### src/rtl/led_scan_scheduler.sv
// Column-scan sequencer for an NCOLS-column LED matrix.
// Steps a column/slot counter pair while enabled, opens a brightness-sized
// drive window after a short blanking gap in every slot, and turns a host
// swap request into one buffer-latch command at the next frame boundary.
// All outputs are decoded from the current state, so they change only on
// clock edges or on reset.
module led_scan_scheduler #(
  parameter int NCOLS        = 8,
  parameter int SLOT_CYCLES  = 32,
  parameter int BLANK_CYCLES = 2,
  parameter int BRIGHT_W     = 8
) (
  input  logic                     clk,
  input  logic                     reset,
  input  logic                     enable,
  input  logic                     strobe_req,
  input  logic [BRIGHT_W-1:0]      brightness,
  output logic [$clog2(NCOLS)-1:0] col_idx,
  output logic [NCOLS-1:0]         col_onehot,
  output logic                     drive_en,
  output logic                     latch_pulse,
  output logic                     frame_start,
  output logic                     swap_pending
);

  localparam int CW     = $clog2(NCOLS);
  localparam int SW     = $clog2(SLOT_CYCLES);
  localparam int MAX_ON = SLOT_CYCLES - BLANK_CYCLES;

  localparam logic [SW-1:0] SLOT_LAST = SW'(SLOT_CYCLES - 1);
  localparam logic [CW-1:0] COL_LAST  = CW'(NCOLS - 1);
  localparam logic [SW-1:0] MAX_ON_S  = SW'(MAX_ON);
  localparam logic [SW-1:0] BLANK_S   = SW'(BLANK_CYCLES);

  logic          run_q,     run_d;
  logic [CW-1:0] col_cnt_q, col_cnt_d;
  logic [SW-1:0] slot_cnt_q, slot_cnt_d;
  logic          pending_q, pending_d;
  logic [SW-1:0] bright_q,  bright_d;

  logic [31:0]   bright_ext_s;
  logic [SW-1:0] bright_clamp_s;
  logic          slot_last_s;
  logic          frame_start_s;
  logic          latch_s;
  logic          drive_s;

  // Brightness is limited to the number of cycles left after blanking.
  always_comb begin
    bright_ext_s = 32'(brightness);
    if (bright_ext_s > 32'(MAX_ON)) begin
      bright_clamp_s = MAX_ON_S;
    end else begin
      bright_clamp_s = bright_ext_s[SW-1:0];
    end
  end

  // Output decode from the current state: column select, drive window, markers.
  always_comb begin
    slot_last_s   = (slot_cnt_q == SLOT_LAST);
    frame_start_s = run_q && (col_cnt_q == {CW{1'b0}}) && (slot_cnt_q == {SW{1'b0}});
    latch_s       = frame_start_s && pending_q;
    drive_s       = 1'b0;
    if (run_q && (slot_cnt_q >= BLANK_S)) begin
      drive_s = ((slot_cnt_q - BLANK_S) < bright_q);
    end else begin
      drive_s = 1'b0;
    end
    col_idx      = col_cnt_q;
    drive_en     = drive_s;
    frame_start  = frame_start_s;
    latch_pulse  = latch_s;
    swap_pending = pending_q;
    if (drive_s) begin
      col_onehot = NCOLS'(1) << col_cnt_q;
    end else begin
      col_onehot = {NCOLS{1'b0}};
    end
  end

  // Next-state: scan counters, per-slot brightness capture, swap request flag.
  always_comb begin
    run_d      = run_q;
    col_cnt_d  = col_cnt_q;
    slot_cnt_d = slot_cnt_q;
    bright_d   = bright_q;
    pending_d  = pending_q;

    if (!enable) begin
      run_d      = 1'b0;
      col_cnt_d  = {CW{1'b0}};
      slot_cnt_d = {SW{1'b0}};
    end else begin
      run_d = 1'b1;
      // The very first enabled edge only starts the scan; column 0 slot 0 follows.
      if (run_q) begin
        if (slot_last_s) begin
          slot_cnt_d = {SW{1'b0}};
          if (col_cnt_q == COL_LAST) begin
            col_cnt_d = {CW{1'b0}};
          end else begin
            col_cnt_d = col_cnt_q + CW'(1);
          end
        end else begin
          slot_cnt_d = slot_cnt_q + SW'(1);
        end
      end else begin
        slot_cnt_d = slot_cnt_q;
      end
    end

    // Sampled only at slot boundaries so a slot never changes width mid-way.
    if (!run_q || slot_last_s) begin
      bright_d = bright_clamp_s;
    end else begin
      bright_d = bright_q;
    end

    // A new request outranks the latch that would otherwise retire it.
    if (strobe_req) begin
      pending_d = 1'b1;
    end else if (latch_s) begin
      pending_d = 1'b0;
    end else begin
      pending_d = pending_q;
    end
  end

  // State register with asynchronous reset.
  always_ff @(posedge clk or posedge reset) begin
    if (reset) begin
      run_q      <= 1'b0;
      col_cnt_q  <= {CW{1'b0}};
      slot_cnt_q <= {SW{1'b0}};
      pending_q  <= 1'b0;
      bright_q   <= {SW{1'b0}};
    end else begin
      run_q      <= run_d;
      col_cnt_q  <= col_cnt_d;
      slot_cnt_q <= slot_cnt_d;
      pending_q  <= pending_d;
      bright_q   <= bright_d;
    end
  end

endmodule

### config.mk
export PLATFORM = asap7
export DESIGN_NAME = led_scan_scheduler
export DESIGN_NICKNAME = d
export VERILOG_FILES = /design/src/rtl/led_scan_scheduler.sv
export SDC_FILE = /design/constraint.sdc
export NUM_CORES = 1
export LEC_CHECK = 0
export BUFFER_PORTS_ARGS = -buffer_cell BUFx2_ASAP7_75t_R
export CORE_MARGIN = 2
export CORE_UTILIZATION = 50
export CORNER = BC
export CTS_CLUSTER_DIAMETER = 10
export DETAILED_ROUTE_END_ITERATION = 6
export GPL_TIMING_DRIVEN = 1
export PLACE_DENSITY = 0.76
export SYNTH_ARGS = -nofsm -noshare
export SYNTH_HDL_FRONTEND = slang
export SYNTH_SLANG_ARGS = --single-unit
### constraint.sdc
# times in ps, capacitances in fF
create_clock -name clk -period 380 [get_ports clk]
set_input_delay 76 -clock clk [delete_from_list [all_inputs] [get_ports clk]]
set_output_delay 76 -clock clk [all_outputs]
set_load 1 [all_outputs]
### asap7_excerpts/config.mk
# Excerpt of asap7/config.mk
# The design's config.mk overrides what is set with ?=.
export DONT_USE_CELLS          = *x1p*_ASAP7* *xp*_ASAP7*
export DONT_USE_CELLS          += SDF* ICG*
export MIN_ROUTING_LAYER       ?= M2
export MIN_CLK_ROUTING_LAYER   ?= M4
export MAX_ROUTING_LAYER       ?= M7
### asap7_excerpts/tech.lef
# Excerpt of asap7/lef/asap7_tech_1x_201209.lef
LAYER M2
  TYPE ROUTING ;
  DIRECTION HORIZONTAL ;
  WIDTH 0.018 ;
  PITCH 0.045 0.036 ;
END M2
LAYER M3
  TYPE ROUTING ;
  DIRECTION VERTICAL ;
  PITCH 0.036 ;
  WIDTH 0.018 ;
END M3
LAYER M4
  TYPE ROUTING ;
  DIRECTION HORIZONTAL ;
  PITCH 0.048 ;
  WIDTH 0.024 ;
END M4
LAYER M5
  TYPE ROUTING ;
  DIRECTION VERTICAL ;
  PITCH 0.048 ;
  WIDTH 0.024 ;
END M5
LAYER M6
  TYPE ROUTING ;
  DIRECTION HORIZONTAL ;
  PITCH 0.064 ;
  WIDTH 0.032 ;
END M6
LAYER M7
  TYPE ROUTING ;
  DIRECTION VERTICAL ;
  PITCH 0.064 ;
  WIDTH 0.032 ;
  TYPE ROUTING ;
  DIRECTION VERTICAL ;
END M7
# Excerpt of asap7/lef/asap7sc7p5t_28_R_1x_220121a.lef
SITE asap7sc7p5t
  CLASS CORE ;
  SIZE 0.054 BY 0.270 ;
END asap7sc7p5t
### asap7_excerpts/setRC.tcl
# Excerpt of asap7/setRC.tcl
# Resistance in kohm and capacitance in fF, per um of wire. Final timing uses extracted values instead.
set_layer_rc -layer M2 -resistance 4.62311E-02 -capacitance 1.84542E-01
set_layer_rc -layer M3 -resistance 3.63251E-02 -capacitance 1.53955E-01
set_layer_rc -layer M4 -resistance 2.03083E-02 -capacitance 1.89434E-01
set_layer_rc -layer M5 -resistance 1.93005E-02 -capacitance 1.71593E-01
set_layer_rc -layer M6 -resistance 1.18619E-02 -capacitance 1.76146E-01
set_layer_rc -layer M7 -resistance 1.25311E-02 -capacitance 1.47030E-01
set_wire_rc -signal -resistance 3.23151E-02 -capacitance 1.73323E-01
set_wire_rc -clock -resistance 5.13971E-02 -capacitance 1.44549E-01
### asap7_excerpts/cells.lib
/* An excerpt, not the whole library; the values are those that the flow read. It holds, for a
   selection of cell families, the type with the most total area after synthesis of run 1. Some
   cells of the worst setup path after synthesis of run 1 are included. Delay tables are given for
   some arcs of that path, cut to the rows and columns near its slews and loads. Of an arc's
   conditions, only those that set its delay on the path are kept. All files have the units and
   conditions of the first. Other cells, attributes and tables are omitted. */
/* asap7/lib/NLDM/asap7sc7p5t_AO_RVT_FF_nldm_211120.lib.gz */
library (asap7sc7p5t_AO_RVT_FF_nldm_211120) {
  delay_model : table_lookup;
  capacitive_load_unit (1,ff);
  leakage_power_unit : "1pW";
  time_unit : "1ps";
  voltage_unit : "1V";
  input_threshold_pct_fall : 50;
  input_threshold_pct_rise : 50;
  nom_temperature : 0;
  nom_voltage : 0.77;
  output_threshold_pct_fall : 50;
  output_threshold_pct_rise : 50;
  slew_lower_threshold_pct_fall : 10;
  slew_lower_threshold_pct_rise : 10;
  slew_upper_threshold_pct_fall : 90;
  slew_upper_threshold_pct_rise : 90;
  operating_conditions (PVT_0P77V_0C) {
    process : 1;
    temperature : 0;
    voltage : 0.77;
  }
  lu_table_template (delay_template_7x7_x1) {
    variable_1 : input_net_transition;
    variable_2 : total_output_net_capacitance;
  }
  cell (AO32x1_ASAP7_75t_R) {
    area : 0.11664;
    pin (Y) {
      direction : output;
      function : "(A1 * A2 * A3) + (B1 * B2)";
      timing () {
        related_pin : "A3";
        timing_sense : positive_unate;
        timing_type : combinational;
        when : "(A1 * A2 * B1 * !B2)";
        cell_rise (delay_template_7x7_x1) {
          index_1 ("5, 10, 20");
          index_2 ("0.72, 1.44");
          values ( \
            "17.0284, 19.6545", \
            "17.7644, 20.3878", \
            "18.9893, 21.6285" \
          );
        }
      }
    }
    pin (A1) {
      direction : input;
      capacitance : 0.555933;
      rise_capacitance : 0.551033;
      fall_capacitance : 0.555933;
    }
    pin (A2) {
      direction : input;
      capacitance : 0.469737;
      rise_capacitance : 0.469737;
      fall_capacitance : 0.466388;
    }
    pin (A3) {
      direction : input;
      capacitance : 0.517448;
      rise_capacitance : 0.517448;
      fall_capacitance : 0.513832;
    }
    pin (B1) {
      direction : input;
      capacitance : 0.485909;
      rise_capacitance : 0.485159;
      fall_capacitance : 0.485909;
    }
    pin (B2) {
      direction : input;
      capacitance : 0.443089;
      rise_capacitance : 0.443089;
      fall_capacitance : 0.437955;
    }
  }
}
/* asap7/lib/NLDM/asap7sc7p5t_INVBUF_RVT_FF_nldm_220122.lib.gz */
library (asap7sc7p5t_INVBUF_RVT_FF_nldm_211120) {
  lu_table_template (delay_template_7x7_x1) {
    variable_1 : input_net_transition;
    variable_2 : total_output_net_capacitance;
  }
  cell (BUFx6f_ASAP7_75t_R) {
    area : 0.1458;
    pin (Y) {
      direction : output;
      function : "A";
      timing () {
        related_pin : "A";
        timing_sense : positive_unate;
        timing_type : combinational;
        cell_rise (delay_template_7x7_x1) {
          index_1 ("10, 20");
          index_2 ("2.88, 5.76, 11.52");
          values ( \
            "12.7552, 14.4453, 17.3573", \
            "15.2904, 17.0001, 19.9247" \
          );
        }
        cell_fall (delay_template_7x7_x1) {
          index_1 ("10, 20, 40");
          index_2 ("2.88, 5.76, 11.52, 23.04");
          values ( \
            "13.3651, 14.9841, 17.745, 22.5971", \
            "16.4406, 18.0847, 20.795, 25.6444", \
            "20.8547, 22.59, 25.426, 30.38" \
          );
        }
      }
    }
    pin (A) {
      direction : input;
      capacitance : 1.33316;
      rise_capacitance : 1.33316;
      fall_capacitance : 1.32962;
    }
  }
}
/* asap7/lib/NLDM/asap7sc7p5t_OA_RVT_FF_nldm_211120.lib.gz */
library (asap7sc7p5t_OA_RVT_FF_nldm_211120) {
  lu_table_template (delay_template_7x7_x1) {
    variable_1 : input_net_transition;
    variable_2 : total_output_net_capacitance;
  }
  cell (OA33x2_ASAP7_75t_R) {
    area : 0.1458;
    pin (Y) {
      direction : output;
      function : "(A1 * B1) + (A1 * B2) + (A1 * B3) + (A2 * B1) + (A2 * B2) + (A2 * B3) + (A3 * B1) + (A3 * B2) + (A3 * B3)";
      timing () {
        related_pin : "B2";
        timing_sense : positive_unate;
        timing_type : combinational;
        when : "(A1 * !A2 * !A3 * !B1 * !B3)";
        cell_fall (delay_template_7x7_x1) {
          index_1 ("5, 10");
          index_2 ("1.44, 2.88");
          values ( \
            "25.7224, 29.0247", \
            "26.7269, 30.0298" \
          );
        }
      }
    }
    pin (A1) {
      direction : input;
      capacitance : 0.578531;
      rise_capacitance : 0.577624;
      fall_capacitance : 0.578531;
    }
    pin (A2) {
      direction : input;
      capacitance : 0.549407;
      rise_capacitance : 0.548142;
      fall_capacitance : 0.549407;
    }
    pin (A3) {
      direction : input;
      capacitance : 0.613542;
      rise_capacitance : 0.613542;
      fall_capacitance : 0.606359;
    }
    pin (B1) {
      direction : input;
      capacitance : 0.612837;
      rise_capacitance : 0.605274;
      fall_capacitance : 0.612837;
    }
    pin (B2) {
      direction : input;
      capacitance : 0.593412;
      rise_capacitance : 0.585787;
      fall_capacitance : 0.593412;
    }
    pin (B3) {
      direction : input;
      capacitance : 0.648884;
      rise_capacitance : 0.648884;
      fall_capacitance : 0.648572;
    }
  }
}
/* asap7/lib/NLDM/asap7sc7p5t_SIMPLE_RVT_FF_nldm_211120.lib.gz */
library (asap7sc7p5t_SIMPLE_RVT_FF_nldm_250407) {
  lu_table_template (delay_template_7x7) {
    variable_1 : input_net_transition;
    variable_2 : total_output_net_capacitance;
  }
  cell (AND3x1_ASAP7_75t_R) {
    area : 0.08748;
    cell_leakage_power : 64.4823;
    leakage_power () {
      value : 64.4823;
    }
    pin (Y) {
      direction : output;
      function : "(A * B * C)";
    }
    pin (A) {
      direction : input;
      capacitance : 0.653322;
      rise_capacitance : 0.652422;
      fall_capacitance : 0.653322;
    }
    pin (B) {
      direction : input;
      capacitance : 0.612447;
      rise_capacitance : 0.612447;
      fall_capacitance : 0.601276;
    }
    pin (C) {
      direction : input;
      capacitance : 0.645417;
      rise_capacitance : 0.645417;
      fall_capacitance : 0.633478;
    }
  }
  cell (AND5x1_ASAP7_75t_R) {
    area : 0.11664;
    pin (Y) {
      direction : output;
      function : "(A * B * C * D * E)";
      timing () {
        related_pin : "D";
        timing_sense : positive_unate;
        timing_type : combinational;
        cell_rise (delay_template_7x7) {
          index_1 ("5, 10");
          index_2 ("5.76, 11.52");
          values ( \
            "42.9185, 58.836", \
            "43.6827, 59.6158" \
          );
        }
      }
    }
    pin (A) {
      direction : input;
      capacitance : 0.565781;
      rise_capacitance : 0.563914;
      fall_capacitance : 0.565781;
    }
    pin (B) {
      direction : input;
      capacitance : 0.521039;
      rise_capacitance : 0.521039;
      fall_capacitance : 0.510908;
    }
    pin (C) {
      direction : input;
      capacitance : 0.519626;
      rise_capacitance : 0.519626;
      fall_capacitance : 0.508592;
    }
    pin (D) {
      direction : input;
      capacitance : 0.519304;
      rise_capacitance : 0.519304;
      fall_capacitance : 0.507665;
    }
    pin (E) {
      direction : input;
      capacitance : 0.560405;
      rise_capacitance : 0.560405;
      fall_capacitance : 0.547897;
    }
  }
  cell (NAND2x1_ASAP7_75t_R) {
    area : 0.08748;
    cell_leakage_power : 73.0228;
    leakage_power () {
      value : 73.0228;
    }
    pin (Y) {
      direction : output;
      function : "(!A) + (!B)";
    }
    pin (A) {
      direction : input;
      capacitance : 1.07898;
      rise_capacitance : 1.07898;
      fall_capacitance : 1.04531;
    }
    pin (B) {
      direction : input;
      capacitance : 1.08055;
      rise_capacitance : 1.07894;
      fall_capacitance : 1.08055;
    }
  }
  cell (OR3x1_ASAP7_75t_R) {
    area : 0.08748;
    cell_leakage_power : 72.8067;
    leakage_power () {
      value : 72.8067;
    }
    pin (Y) {
      direction : output;
      function : "(A) + (B) + (C)";
    }
    pin (A) {
      direction : input;
      capacitance : 0.653695;
      rise_capacitance : 0.653695;
      fall_capacitance : 0.652467;
    }
    pin (B) {
      direction : input;
      capacitance : 0.613187;
      rise_capacitance : 0.60146;
      fall_capacitance : 0.613187;
    }
    pin (C) {
      direction : input;
      capacitance : 0.646268;
      rise_capacitance : 0.633163;
      fall_capacitance : 0.646268;
    }
  }
}
/* asap7/lib/NLDM/asap7sc7p5t_SEQ_RVT_FF_nldm_220123.lib */
library (asap7sc7p5t_SEQ_RVT_FF_nldm_220123) {
  lu_table_template (delay_template_7x7) {
    variable_1 : input_net_transition;
    variable_2 : total_output_net_capacitance;
  }
  cell (DFFASRHQNx1_ASAP7_75t_R) {
    area : 0.37908;
    leakage_power () {
      value : 190.671;
    }
    pin (QN) {
      direction : output;
      function : "IQN";
      timing () {
        related_pin : "CLK";
        timing_sense : non_unate;
        timing_type : rising_edge;
        cell_fall (delay_template_7x7) {
          index_1 ("5, 10, 20");
          index_2 ("0.72, 1.44");
          values ( \
            "36.5224, 40.4407", \
            "38.0546, 41.9779", \
            "40.8568, 44.7739" \
          );
        }
      }
    }
    pin (CLK) {
      direction : input;
      capacitance : 0.503152;
      rise_capacitance : 0.503152;
      fall_capacitance : 0.502958;
    }
    pin (D) {
      direction : input;
      capacitance : 0.623429;
      rise_capacitance : 0.623429;
      fall_capacitance : 0.620511;
    }
    pin (RESETN) {
      direction : input;
      capacitance : 0.802909;
      rise_capacitance : 0.802909;
      fall_capacitance : 0.800303;
    }
    pin (SETN) {
      direction : input;
      capacitance : 1.16446;
      rise_capacitance : 1.16211;
      fall_capacitance : 1.16446;
    }
    ff (IQN,IQNN) {
      clear : "!SETN";
      clocked_on : "CLK";
      next_state : "!D";
      preset : "!RESETN";
    }
  }
}
Use of the excerpt's cells after synthesis of run 1 --
Instances and area:
- DFFASRHQNx1 | number 15, total area 5.686 um^2
- NAND2x1 | number 9, total area 0.787 um^2
- AND3x1 | number 8, total area 0.700 um^2
- OR3x1 | number 8, total area 0.700 um^2
- BUFx6f | number 4, total area 0.583 um^2
- AND5x1 | number 4, total area 0.467 um^2
- OA33x2 | number 1, total area 0.146 um^2
- AO32x1 | number 1, total area 0.117 um^2
- other types (23) | number 59, total area 5.438 um^2
- all cells | number 109, total area 14.624 um^2

Cell delays on the worst setup path before layout of run 1 --
No wires, ideal clock.
Start of the path: path type register -> output, launch clock arrival 0.0 ps
Arcs:
- DFFASRHQNx1 | pins CLK -> QN, edge in and out rise -> fall, input transition 0.0 ps, fanout 1, output load 1.33 fF, arc delay 38.3 ps, output arrival 38.3 ps
- BUFx6f | pins A -> Y, edge in and out fall -> fall, input transition 18.3 ps, fanout 8, output load 7.19 fF, arc delay 18.2 ps, output arrival 56.5 ps
- AND2x4 | pins A -> Y, edge in and out fall -> fall, input transition 9.8 ps, fanout 1, output load 0.59 fF, arc delay 14.1 ps, output arrival 70.7 ps
- OA33x2 | pins B2 -> Y, edge in and out fall -> fall, input transition 4.6 ps, fanout 1, output load 1.38 fF, arc delay 25.5 ps, output arrival 96.2 ps
- OAI21x1 | pins B -> Y, edge in and out fall -> rise, input transition 11.9 ps, fanout 1, output load 0.52 fF, arc delay 5.7 ps, output arrival 101.9 ps
- AO32x1 | pins A3 -> Y, edge in and out rise -> rise, input transition 10.0 ps, fanout 1, output load 1.33 fF, arc delay 20.0 ps, output arrival 121.9 ps
- BUFx6f | pins A -> Y, edge in and out rise -> rise, input transition 13.4 ps, fanout 9, output load 5.17 fF, arc delay 15.0 ps, output arrival 136.9 ps
- AND5x1 | pins D -> Y, edge in and out rise -> rise, input transition 8.7 ps, fanout 1, output load 1.00 fF, arc delay 30.3 ps, output arrival 167.2 ps
End of the path: arrival time 167.2 ps, required time 304.0 ps, slack 136.8 ps

==> results of run 1 <==
==> synthesized netlist by cell type, types with 2 or more instances <==
master	instances
DFFASRHQNx1	15
INVx1	13
NAND2x1	9
AND3x1	8
OR3x1	8
AND2x2	5
AND4x1	5
AND5x1	4
BUFx6f	4
OA21x2	4
OR2x2	4
AND2x4	3
AO21x1	3
NOR2x1	3
OR5x1	3
OAI21x1	2
XOR2x2	2
==> per-layer routing <==
metal,vias up,global-route usage (%)
M7,-,0
M6,0,0
M5,0,1.674
M4,25,1.240
M3,62,8.001
M2,569,7.609
M1,434,-
==> metrics by stage <==
stage                     instances  worst slack, ps  power (mW)  instance area, um^2
after floorplan                 123            136.8     0.06831                15.24
after global placement          180            106.6     0.07183                17.38
after detailed placement        180            102.9     0.07202                17.38
after CTS                       184            65.47      0.1046                17.67
after global routing            184            59.00      0.1074                17.67
final                           184            65.56      0.1035                17.67
==> cell type report <==
cell class	instances	area [um^2]
clock buffer	4	0.2916
fill	166	9.754
inverter	14	0.6269
multi-input combinational	72	7.407
sequential	15	5.686
tap	38	1.108
tie	15	0.6561
timing repair buffer	26	1.895
==> power groups by stage <==
stage	clock network (mW)	registers, mW	logic, mW
6_report	0.0327	0.0465	0.0243
3_3_place_gp	0	0.0477	0.0242
5_1_grt	0.0353	0.0466	0.0255
4_1_cts	0.0338	0.0465	0.0243
3_5_place_dp	0	0.0478	0.0243
2_1_floorplan	0	0.0465	0.0218
==> registers in the layout (all words and copies together), names as in the netlist <==
register / flops
slot_cnt_q: 5
swap_pending: 1
col_idx: 3
bright_q: 5
run_q: 1
==> critical path, cell delays in order (launching register included) <==
cell and delay [ps]:
DFFASRHQNx1 66, AND2x4 25, OA33x2 26, OAI21x1 6, AO32x1 34, AND5x1 33
BUFx2 16
==> logic make-up after synthesis <==
family	synth area share (%)
and+or+nand+nor	35.59
buffers and inverters	10.17
DFF	38.88
AOI/OAI and AO/OA	10.77
xor gates and xnor gates	3.390
adders and majority gates	0.8973
other	0.2991
==> worst min-delay path by stage <==
stage                             from  cells after the start  slack (ps)                      end
6_report       bright_q[0]$_DFFE_PP0P_                      1          39  bright_q[0]$_DFFE_PP0P_
5_1_grt        bright_q[0]$_DFFE_PP0P_                      1          40  bright_q[0]$_DFFE_PP0P_
4_1_cts        bright_q[0]$_DFFE_PP0P_                      1          39  bright_q[0]$_DFFE_PP0P_
3_5_place_dp   bright_q[0]$_DFFE_PP0P_                      1          39  bright_q[0]$_DFFE_PP0P_
3_3_place_gp   bright_q[0]$_DFFE_PP0P_                      1          39  bright_q[0]$_DFFE_PP0P_
2_1_floorplan  bright_q[0]$_DFFE_PP0P_                      1          36  bright_q[0]$_DFFE_PP0P_
==> run summary, run 1 <==
Status - complete, no violations
Hpwl dp - 236.1 um
Part of the Yosys area used for sequential elements - 38.88%
DIE AREA - 88.51 um^2
Part of the power in registers - 44.9%
Power Density - 5855 nW/um^2
Synth-to-layout area growth - 20.84%
Unrepaired setup endpoints after global routing - false
Largest net degree at the start of global routing - 16
Die Span Y - 9.408 um
Yosys top cell by area - DFFASRHQNx1
Postcts setup bufs - 0
DR WL/cell - 1.543 um
Top cell type's share of synthesized area - 38.88%
RR Endpoint - col_idx[2]$_DFFE_PP0P_
Setup TNS Final - 0 ps
Final hold vios - 0
Final hold slack - 38.76 ps
Most frequent cells in the layout - 30 x BUFx2, 15 x DFFASRHQNx1, 15 x TIEHIx1
Worst-skew pair later-pin latency - 31 ps
Antenna-violating nets left - 0
CP Launch Type - flop
Syn avg cell area - 0.1342 um^2
# hold bufs at CTS - 0
Worst reg2reg path depth - 5
Worst Path Arrival - 238 ps
Row count - 19
Final period utilization - 82.75%
Clk pwr share - 31.6%
Number of H-tree levels - 1
First-pass GRT wire length - 449 um
Worst Tran Pin Value - 89.84 ps
Worst VDD drop - 2.811 mV
Port Buffer Count - 26
Crit path launch - slot_cnt_q[1]$_DFFE_PP0P_
Detailed Routing Iterations Pass 1 - 2
Most common cell after layout, fill and taps aside - BUFx2
Final RePlAce weighted congestion - 0.4792
Crit path kind - flop to output pin
Number of global-route vias before repair - 975
Yosys warning total - 1
Leakage power - 9.228 nW
Fin crit period - 314.4 ps
M2 WL - 92 um
DIE WIDTH - 9.408 um
Worst Skew - 1.905 ps
Worst endpoint required time - 304 ps
Mapped Area - 14.62 um^2
Clock buffer count from CTS - 3
Critical Path Sink - col_onehot[5]
CTS Buffer Depth - 2
Flop2flop setup slack - 172 ps
R2R Path Start - slot_cnt_q[2]$_DFFE_PP0P_
Final nets - 159
Post-route DRC - 0
Vias per inst - 5.924
CTS resizes - 0
I/O pins - 27
FMAX - 3180 MHz
Sw frac - 33.82%
Max-slew violations - 0
First DRT Iteration DRCs - 22
Starting Density - 53.32%
Ant. Diodes - 0
Post-layout util - 64.43%
Flops & latches, synth - 15
Clock root buffer master - BUFx2
Ys flop type - DFFASRHQNx1
Hold WC Path Type - flop to flop
Setup violators final - 0
Switching power - 0.03499 mW
Total internal power - 0.06846 mW
Detailed Route WL - 284 um
Overflow after GRT - 0
Reg clk slew, reported paths - 19 ps
Slew HR - 71.93%
Max FO, Critical Path - 9
Unique masters post-synth - 31
Max Cap Violations - 0
CTS tree - done
Layout cell share with drive strength beyond 1 - 35.62%
WL M4 - 21 um
Via count - 1090
Core ar. - 27.43 um^2
Top routing layer in use - M5
Comb pwr share - 23.5%
Post-synthesis cell count - 109
Worst Setup End Kind - output pin
M3 Routed Length - 149 um
Clk sinks - 15
Total GRT Usage - 3.828%
Largest cells by area after synthesis - DFFASRHQNx1 39%, NAND2x1 5.4%, AND3x1 4.8%
FFs w/ async S/R, synth - 100.0%
(Power assumes the default switching activity.)
==> inputs of run 2 (changes only) <==
--- a/config.mk
+++ b/config.mk
@@ -7,7 +7,7 @@
 export LEC_CHECK = 0
 export BUFFER_PORTS_ARGS = -buffer_cell BUFx2_ASAP7_75t_R
 export CORE_MARGIN = 2
-export CORE_UTILIZATION = 50
+export CORE_UTILIZATION = 48
 export CORNER = BC
 export CTS_CLUSTER_DIAMETER = 10
 export DETAILED_ROUTE_END_ITERATION = 6
==> constraint.sdc (replaced) <==
# times in ps, capacitances in fF
create_clock -name clk -period 280 [get_ports clk]
set_input_delay 56 -clock clk [delete_from_list [all_inputs] [get_ports clk]]
set_output_delay 56 -clock clk [all_outputs]
set_load 1 [all_outputs]
==> run 2 against run 1 <==
Effect of this change:
- hold slack worse by 9.9 ps
- non-clock buffer count is 5 higher
- sequential share of layout area is 1.4 points lower
- via count is 5.0% higher
- clock power is 100% higher
- worst setup slack worse by 58 ps
- first-iteration DRC count is 50% higher
- utilization is 1.5 points higher
- die area is 2.4% higher
- critical path depth is 1 higher
- final cell count is 3.3% higher
- critical path type unchanged
- largest cell class unchanged
- highest routed layer unchanged
==> run summary, run 2 (synthesized netlist as in run 1, its figures left out) <==
WP buf/inv - 2
Max FO, Critical Path - 6
First DRT Iteration DRCs - 33
Power Density - 8988 nW/um^2
Clk sinks - 15
Final hold vios - 0
Number of global-route vias before repair - 1085
Starting Density - 52.27%
Worst endpoint required time - 224 ps
Hpwl dp - 244.7 um
Port Buffer Count - 26
Final period utilization - 97.32%
Slew HR - 71.23%
Core ar. - 27.98 um^2
Leakage power - 10.33 nW
Number of H-tree levels - 1
Ant. Diodes - 0
DR WL/cell - 1.621 um
Post-route DRC - 0
Placed inst area - 17.55 um^2
Vias per inst - 6.021
Design Area, Final - 18.46 um^2
Antenna-violating nets left - 0
Final nets - 165
Final RePlAce weighted congestion - 0.4841
Crit-path cells - BUFx6f, AND2x4, OA33x2, OAI21x1, AO32x2, AND5x1, BUFx2
Worst Skew - 2.544 ps
Max-slew violations - 0
FMAX - 3670 MHz
Worst Setup End Kind - output pin
Crit path kind - flop to output pin
Worst-skew pair later-pin latency - 32 ps
Clock buffer count from CTS - 3
Fin crit period - 272.5 ps
Setup violators final - 0
Unrepaired setup endpoints after global routing - false
Max Cap Violations - 0
I/O pins - 27
Overflow after GRT - 0
Total GRT Usage - 4.148%
Die Span Y - 9.519 um
CTS Buffer Depth - 2
Worst Tran Pin Value - 92.08 ps
Largest net degree at the start of global routing - 16
Worst VDD drop - 5.696 mV
Synth-to-layout area growth - 26.22%
Max stage delay on crit path - 45 ps
Hold WC Path Type - input port to flop
Row count - 19
Clock root buffer master - BUFx2
Setup TNS Final - 0 ps
FILL cells - 151
Status - complete, no violations
DIE AREA - 90.61 um^2
Reg clk slew, reported paths - 21 ps
CTS tree - done
Via count - 1144
Worst Path Arrival - 217 ps
Detailed Route WL - 308 um
Most frequent cells in the layout - 29 x BUFx2, 15 x DFFASRHQNx1, 15 x TIEHIx1
Crit-path slowest cell - DFFASRHQNx1
Most common cell after layout, fill and taps aside - BUFx2
Layout cell share with drive strength beyond 1 - 38.16%
CP Launch Type - flop
Crit path max-delay family - compound AO/OA/AOI/OAI gates
First-pass GRT wire length - 491 um
Detailed Routing Iterations Pass 1 - 2
DIE WIDTH - 9.519 um
run 2: changes by cell type in the layout (fill, tap and decap cells not counted):
| cell | change |
|---|---|
| BUFx6f | +1 |
| BUFx12 | +1 |
| BUFx3 | +4 |
| AO32x2 | +1 |
| BUFx2 | -1 |
run 2: routing by layer:
layer | share of wire [%] | wire length (um) | GRT usage (%)
M2 | 34 | 106 | 7.954
M4 | 6.2 | 19 | 1.404
M3 | 53 | 162 | 8.948
M5 | 6.2 | 19 | 1.788
M7 | 0 | 0 | 0
M6 | 0 | 0 | 0
run 2: cell type report:
cell class | instances | area, um^2 | area share, %
Sequential cell | 15 | 5.686 | 30.81
Tap cell | 38 | 1.108 | 6.003
Clock buffer | 4 | 0.4520 | 2.449
Tie cell | 15 | 0.6561 | 3.554
Timing Repair Buffer | 31 | 2.391 | 12.95
Inverter | 14 | 0.6269 | 3.397
Multi-Input combinational cell | 73 | 7.538 | 40.84
run 2: report_power, final:
part	internal, mW	total [mW]	switching [mW]
clock	0.0385	0.0662	0.0277
sequential	0.0589	0.0619	0.00295
combinational	0.0174	0.0378	0.0204
run 2: stage by stage:
stage	utilization (%)	instances	hold WS [ps]	power, mW	worst slack [ps]
detailed placement	62.74	182	38.41	0.09799	23.82
finish	65.97	190	28.90	0.1659	7.504
CTS	65.50	189	28.12	0.1650	0.5234
global route	65.97	190	27.53	0.1712	2.008
floorplan	-	123	36.27	0.09271	56.83
global placement	62.74	182	38.66	0.09760	26.86
run 2: final timing paths:
kind | startpoint | end | slack [ps] | depth (start not counted)
setup reg to reg | slot_cnt_q[2]$_DFFE_PP0P_ | col_idx[2]$_DFFE_PP0P_ | 73 | 6
max in group asynchronous | reset | slot_cnt_q[4]$_DFFE_PP0P_ | 222 | 2
hold / removal | enable | run_q$_DFF_PP0_ | 29 | 1
hold reg to reg | bright_q[0]$_DFFE_PP0P_ | bright_q[0]$_DFFE_PP0P_ | 39 | 1
min in group asynchronous | reset | col_idx[1]$_DFFE_PP0P_ | 41 | 2
setup / recovery | slot_cnt_q[1]$_DFFE_PP0P_ | col_onehot[2] | 8 | 7
run 2: repair_timing:
item,4_1_cts,5_1_grt
resized for setup,0,1
setup endpoints to repair,9,4
pin swaps,0,1
setup buffers,3,0
gates cloned,0,1
hold buffers,0,0
==> inputs of run 3 (changes only) <==
--- a/config.mk
+++ b/config.mk
@@ -7,12 +7,13 @@
 export LEC_CHECK = 0
 export BUFFER_PORTS_ARGS = -buffer_cell BUFx2_ASAP7_75t_R
 export CORE_MARGIN = 2
-export CORE_UTILIZATION = 48
+export CORE_UTILIZATION = 50
 export CORNER = BC
+export CTS_BUF_LIST = BUFx4_ASAP7_75t_R BUFx8_ASAP7_75t_R
 export CTS_CLUSTER_DIAMETER = 10
 export DETAILED_ROUTE_END_ITERATION = 6
 export GPL_TIMING_DRIVEN = 1
-export PLACE_DENSITY = 0.76
+export PLACE_DENSITY = 0.79
 export SYNTH_ARGS = -nofsm -noshare
 export SYNTH_HDL_FRONTEND = slang
 export SYNTH_SLANG_ARGS = --single-unit
==> run 3 against run 2 <==
Effect of this change:
- non-clock buffer count increased by 1
- critical path type unchanged
- design area grew 0.32%
- combinational power increased by 2%
- critical endpoint unchanged
==> run summary, run 3 (synthesized netlist as in run 1, its figures left out) <==
Vias per inst - 6.126
Slew HR - 72.22%
Worst Path Arrival - 221 ps
WP buf/inv - 2
Fin crit period - 276.6 ps
Worst-skew pair later-pin latency - 37 ps
Total GRT Usage - 4.272%
Via count - 1170
Layout cell share with drive strength beyond 1 - 38.56%
First-pass GRT wire length - 486 um
Post-route DRC - 0
Max Cap Violations - 0
Reg clk slew, reported paths - 14 ps
Final nets - 166
FMAX - 3615 MHz
Row count - 19
Unrepaired setup endpoints after global routing - true
Worst Skew - 1.737 ps
Clock buffer count from CTS - 3
Hpwl dp - 250.4 um
Number of global-route vias before repair - 1068
CTS Buffer Depth - 2
Multi-input logic area - 7.538 um^2
Crit path kind - flop to output pin
Leakage power - 10.35 nW
CP Launch Type - flop
Clock root buffer master - BUFx4
Worst VDD drop - 3.950 mV
DR WL/cell - 1.660 um
M2 WL - 97 um
Clk sinks - 15
FILL cells - 145
Detailed Route WL - 317 um
Design Area, Final - 18.52 um^2
First DRT Iteration DRCs - 33
Worst Setup End Kind - output pin
Overflow after GRT - 0
Number of H-tree levels - 1
# hold bufs at CTS - 0
Crit path max-delay family - simple AND/OR/NAND/NOR gates
Ant. Diodes - 0
Placement Setup Slack - 23.84 ps
Port Buffer Count - 26
Final WS setup - 3.390 ps
I/O pins - 27
CTS tree - done
Crit-path cells - BUFx3, AND2x4, MAJx2, OR2x2, AO32x2, AND5x1, BUFx3
WL M4 - 27 um
Most common cell after layout, fill and taps aside - BUFx2
Setup violators final - 0
Final period utilization - 98.79%
Max stage delay on crit path - 44 ps
Detailed Routing Iterations Pass 1 - 3
Core ar. - 27.43 um^2
Synth-to-layout area growth - 26.62%
Final hold vios - 0
CP dominant cell by count - BUFx3
Final RePlAce weighted congestion - 0.4693
Worst Tran Pin Value - 88.89 ps
DIE AREA - 88.51 um^2
Status - complete, no violations
Die Span Y - 9.408 um
Setup TNS Final - 0 ps
Largest net degree at the start of global routing - 16
M3 Routed Length - 167 um
Power Density - 8662 nW/um^2
Max-slew violations - 0
Placed inst area - 17.55 um^2
DIE WIDTH - 9.408 um
Starting Density - 53.32%
Max FO, Critical Path - 5
Worst endpoint required time - 224 ps
Most frequent cells in the layout - 22 x BUFx2, 15 x DFFASRHQNx1, 15 x TIEHIx1
Antenna-violating nets left - 0
Crit-path slowest cell - DFFASRHQNx1
Hold WC Path Type - input port to flop
Register Area - 5.686 um^2
[run 3: repair_timing]
action	4_1_cts	5_1_grt
endpoints found under the setup margin	9	4
gates cloned	1	0
setup buffers	2	2
pin swaps	1	1
resized for setup	1	5
[run 3: path summary, 6_finish.rpt]
path                                                   to                      start  depth (start not counted)  slack [ps]
min in group asynchronous       slot_cnt_q[2]$_DFFE_PP0P_                      reset                          2          36
worst min-delay path                      run_q$_DFF_PP0_                     enable                          1          24
worst min register to register    bright_q[0]$_DFFE_PP0P_    bright_q[0]$_DFFE_PP0P_                          1          40
worst max-delay path                        col_onehot[2]  slot_cnt_q[1]$_DFFE_PP0P_                          7           3
worst max register to register     col_idx[2]$_DFFE_PP0P_  slot_cnt_q[2]$_DFFE_PP0P_                          6          72
max in group asynchronous         bright_q[3]$_DFFE_PP0P_                      reset                          2         227
[run 3: layer usage]
| metal | vias up | share of wire (%) | GRT usage, % |
|---|---|---|---|
| M7 | - | 0 | 0 |
| M6 | 0 | 0 | 0 |
| M5 | 0 | 7.9 | 2.557 |
| M4 | 27 | 8.5 | 1.423 |
| M3 | 75 | 53 | 9.110 |
| M2 | 617 | 31 | 7.649 |
| M1 | 451 | - | - |
[run 3: per-stage QoR]
step                total power, mW  instances  hold WS, ps  util, %
global route                 0.1659        191        24.04    67.52
floorplan                   0.09271        123        36.27        -
global placement            0.09750        182        38.74    64.01
detailed placement          0.09806        182        39.37    64.01
CTS                          0.1599        189        24.31    66.61
finish                       0.1604        191        24.50    67.52
[run 3: where the power goes]
part / total, mW / switching [mW] / internal, mW
combinational: 0.0387 / 0.0208 / 0.0179
clock: 0.0594 / 0.0254 / 0.0340
sequential: 0.0623 / 0.00302 / 0.0593
[run 3: cell type report]
type | instances | area share, %
clock buffer | 4 | 2.205
sequential | 15 | 30.71
inverter | 14 | 3.465
tie | 15 | 3.543
multi-input combinational | 73 | 40.71
timing repair buffer | 32 | 13.39
tap | 38 | 5.984
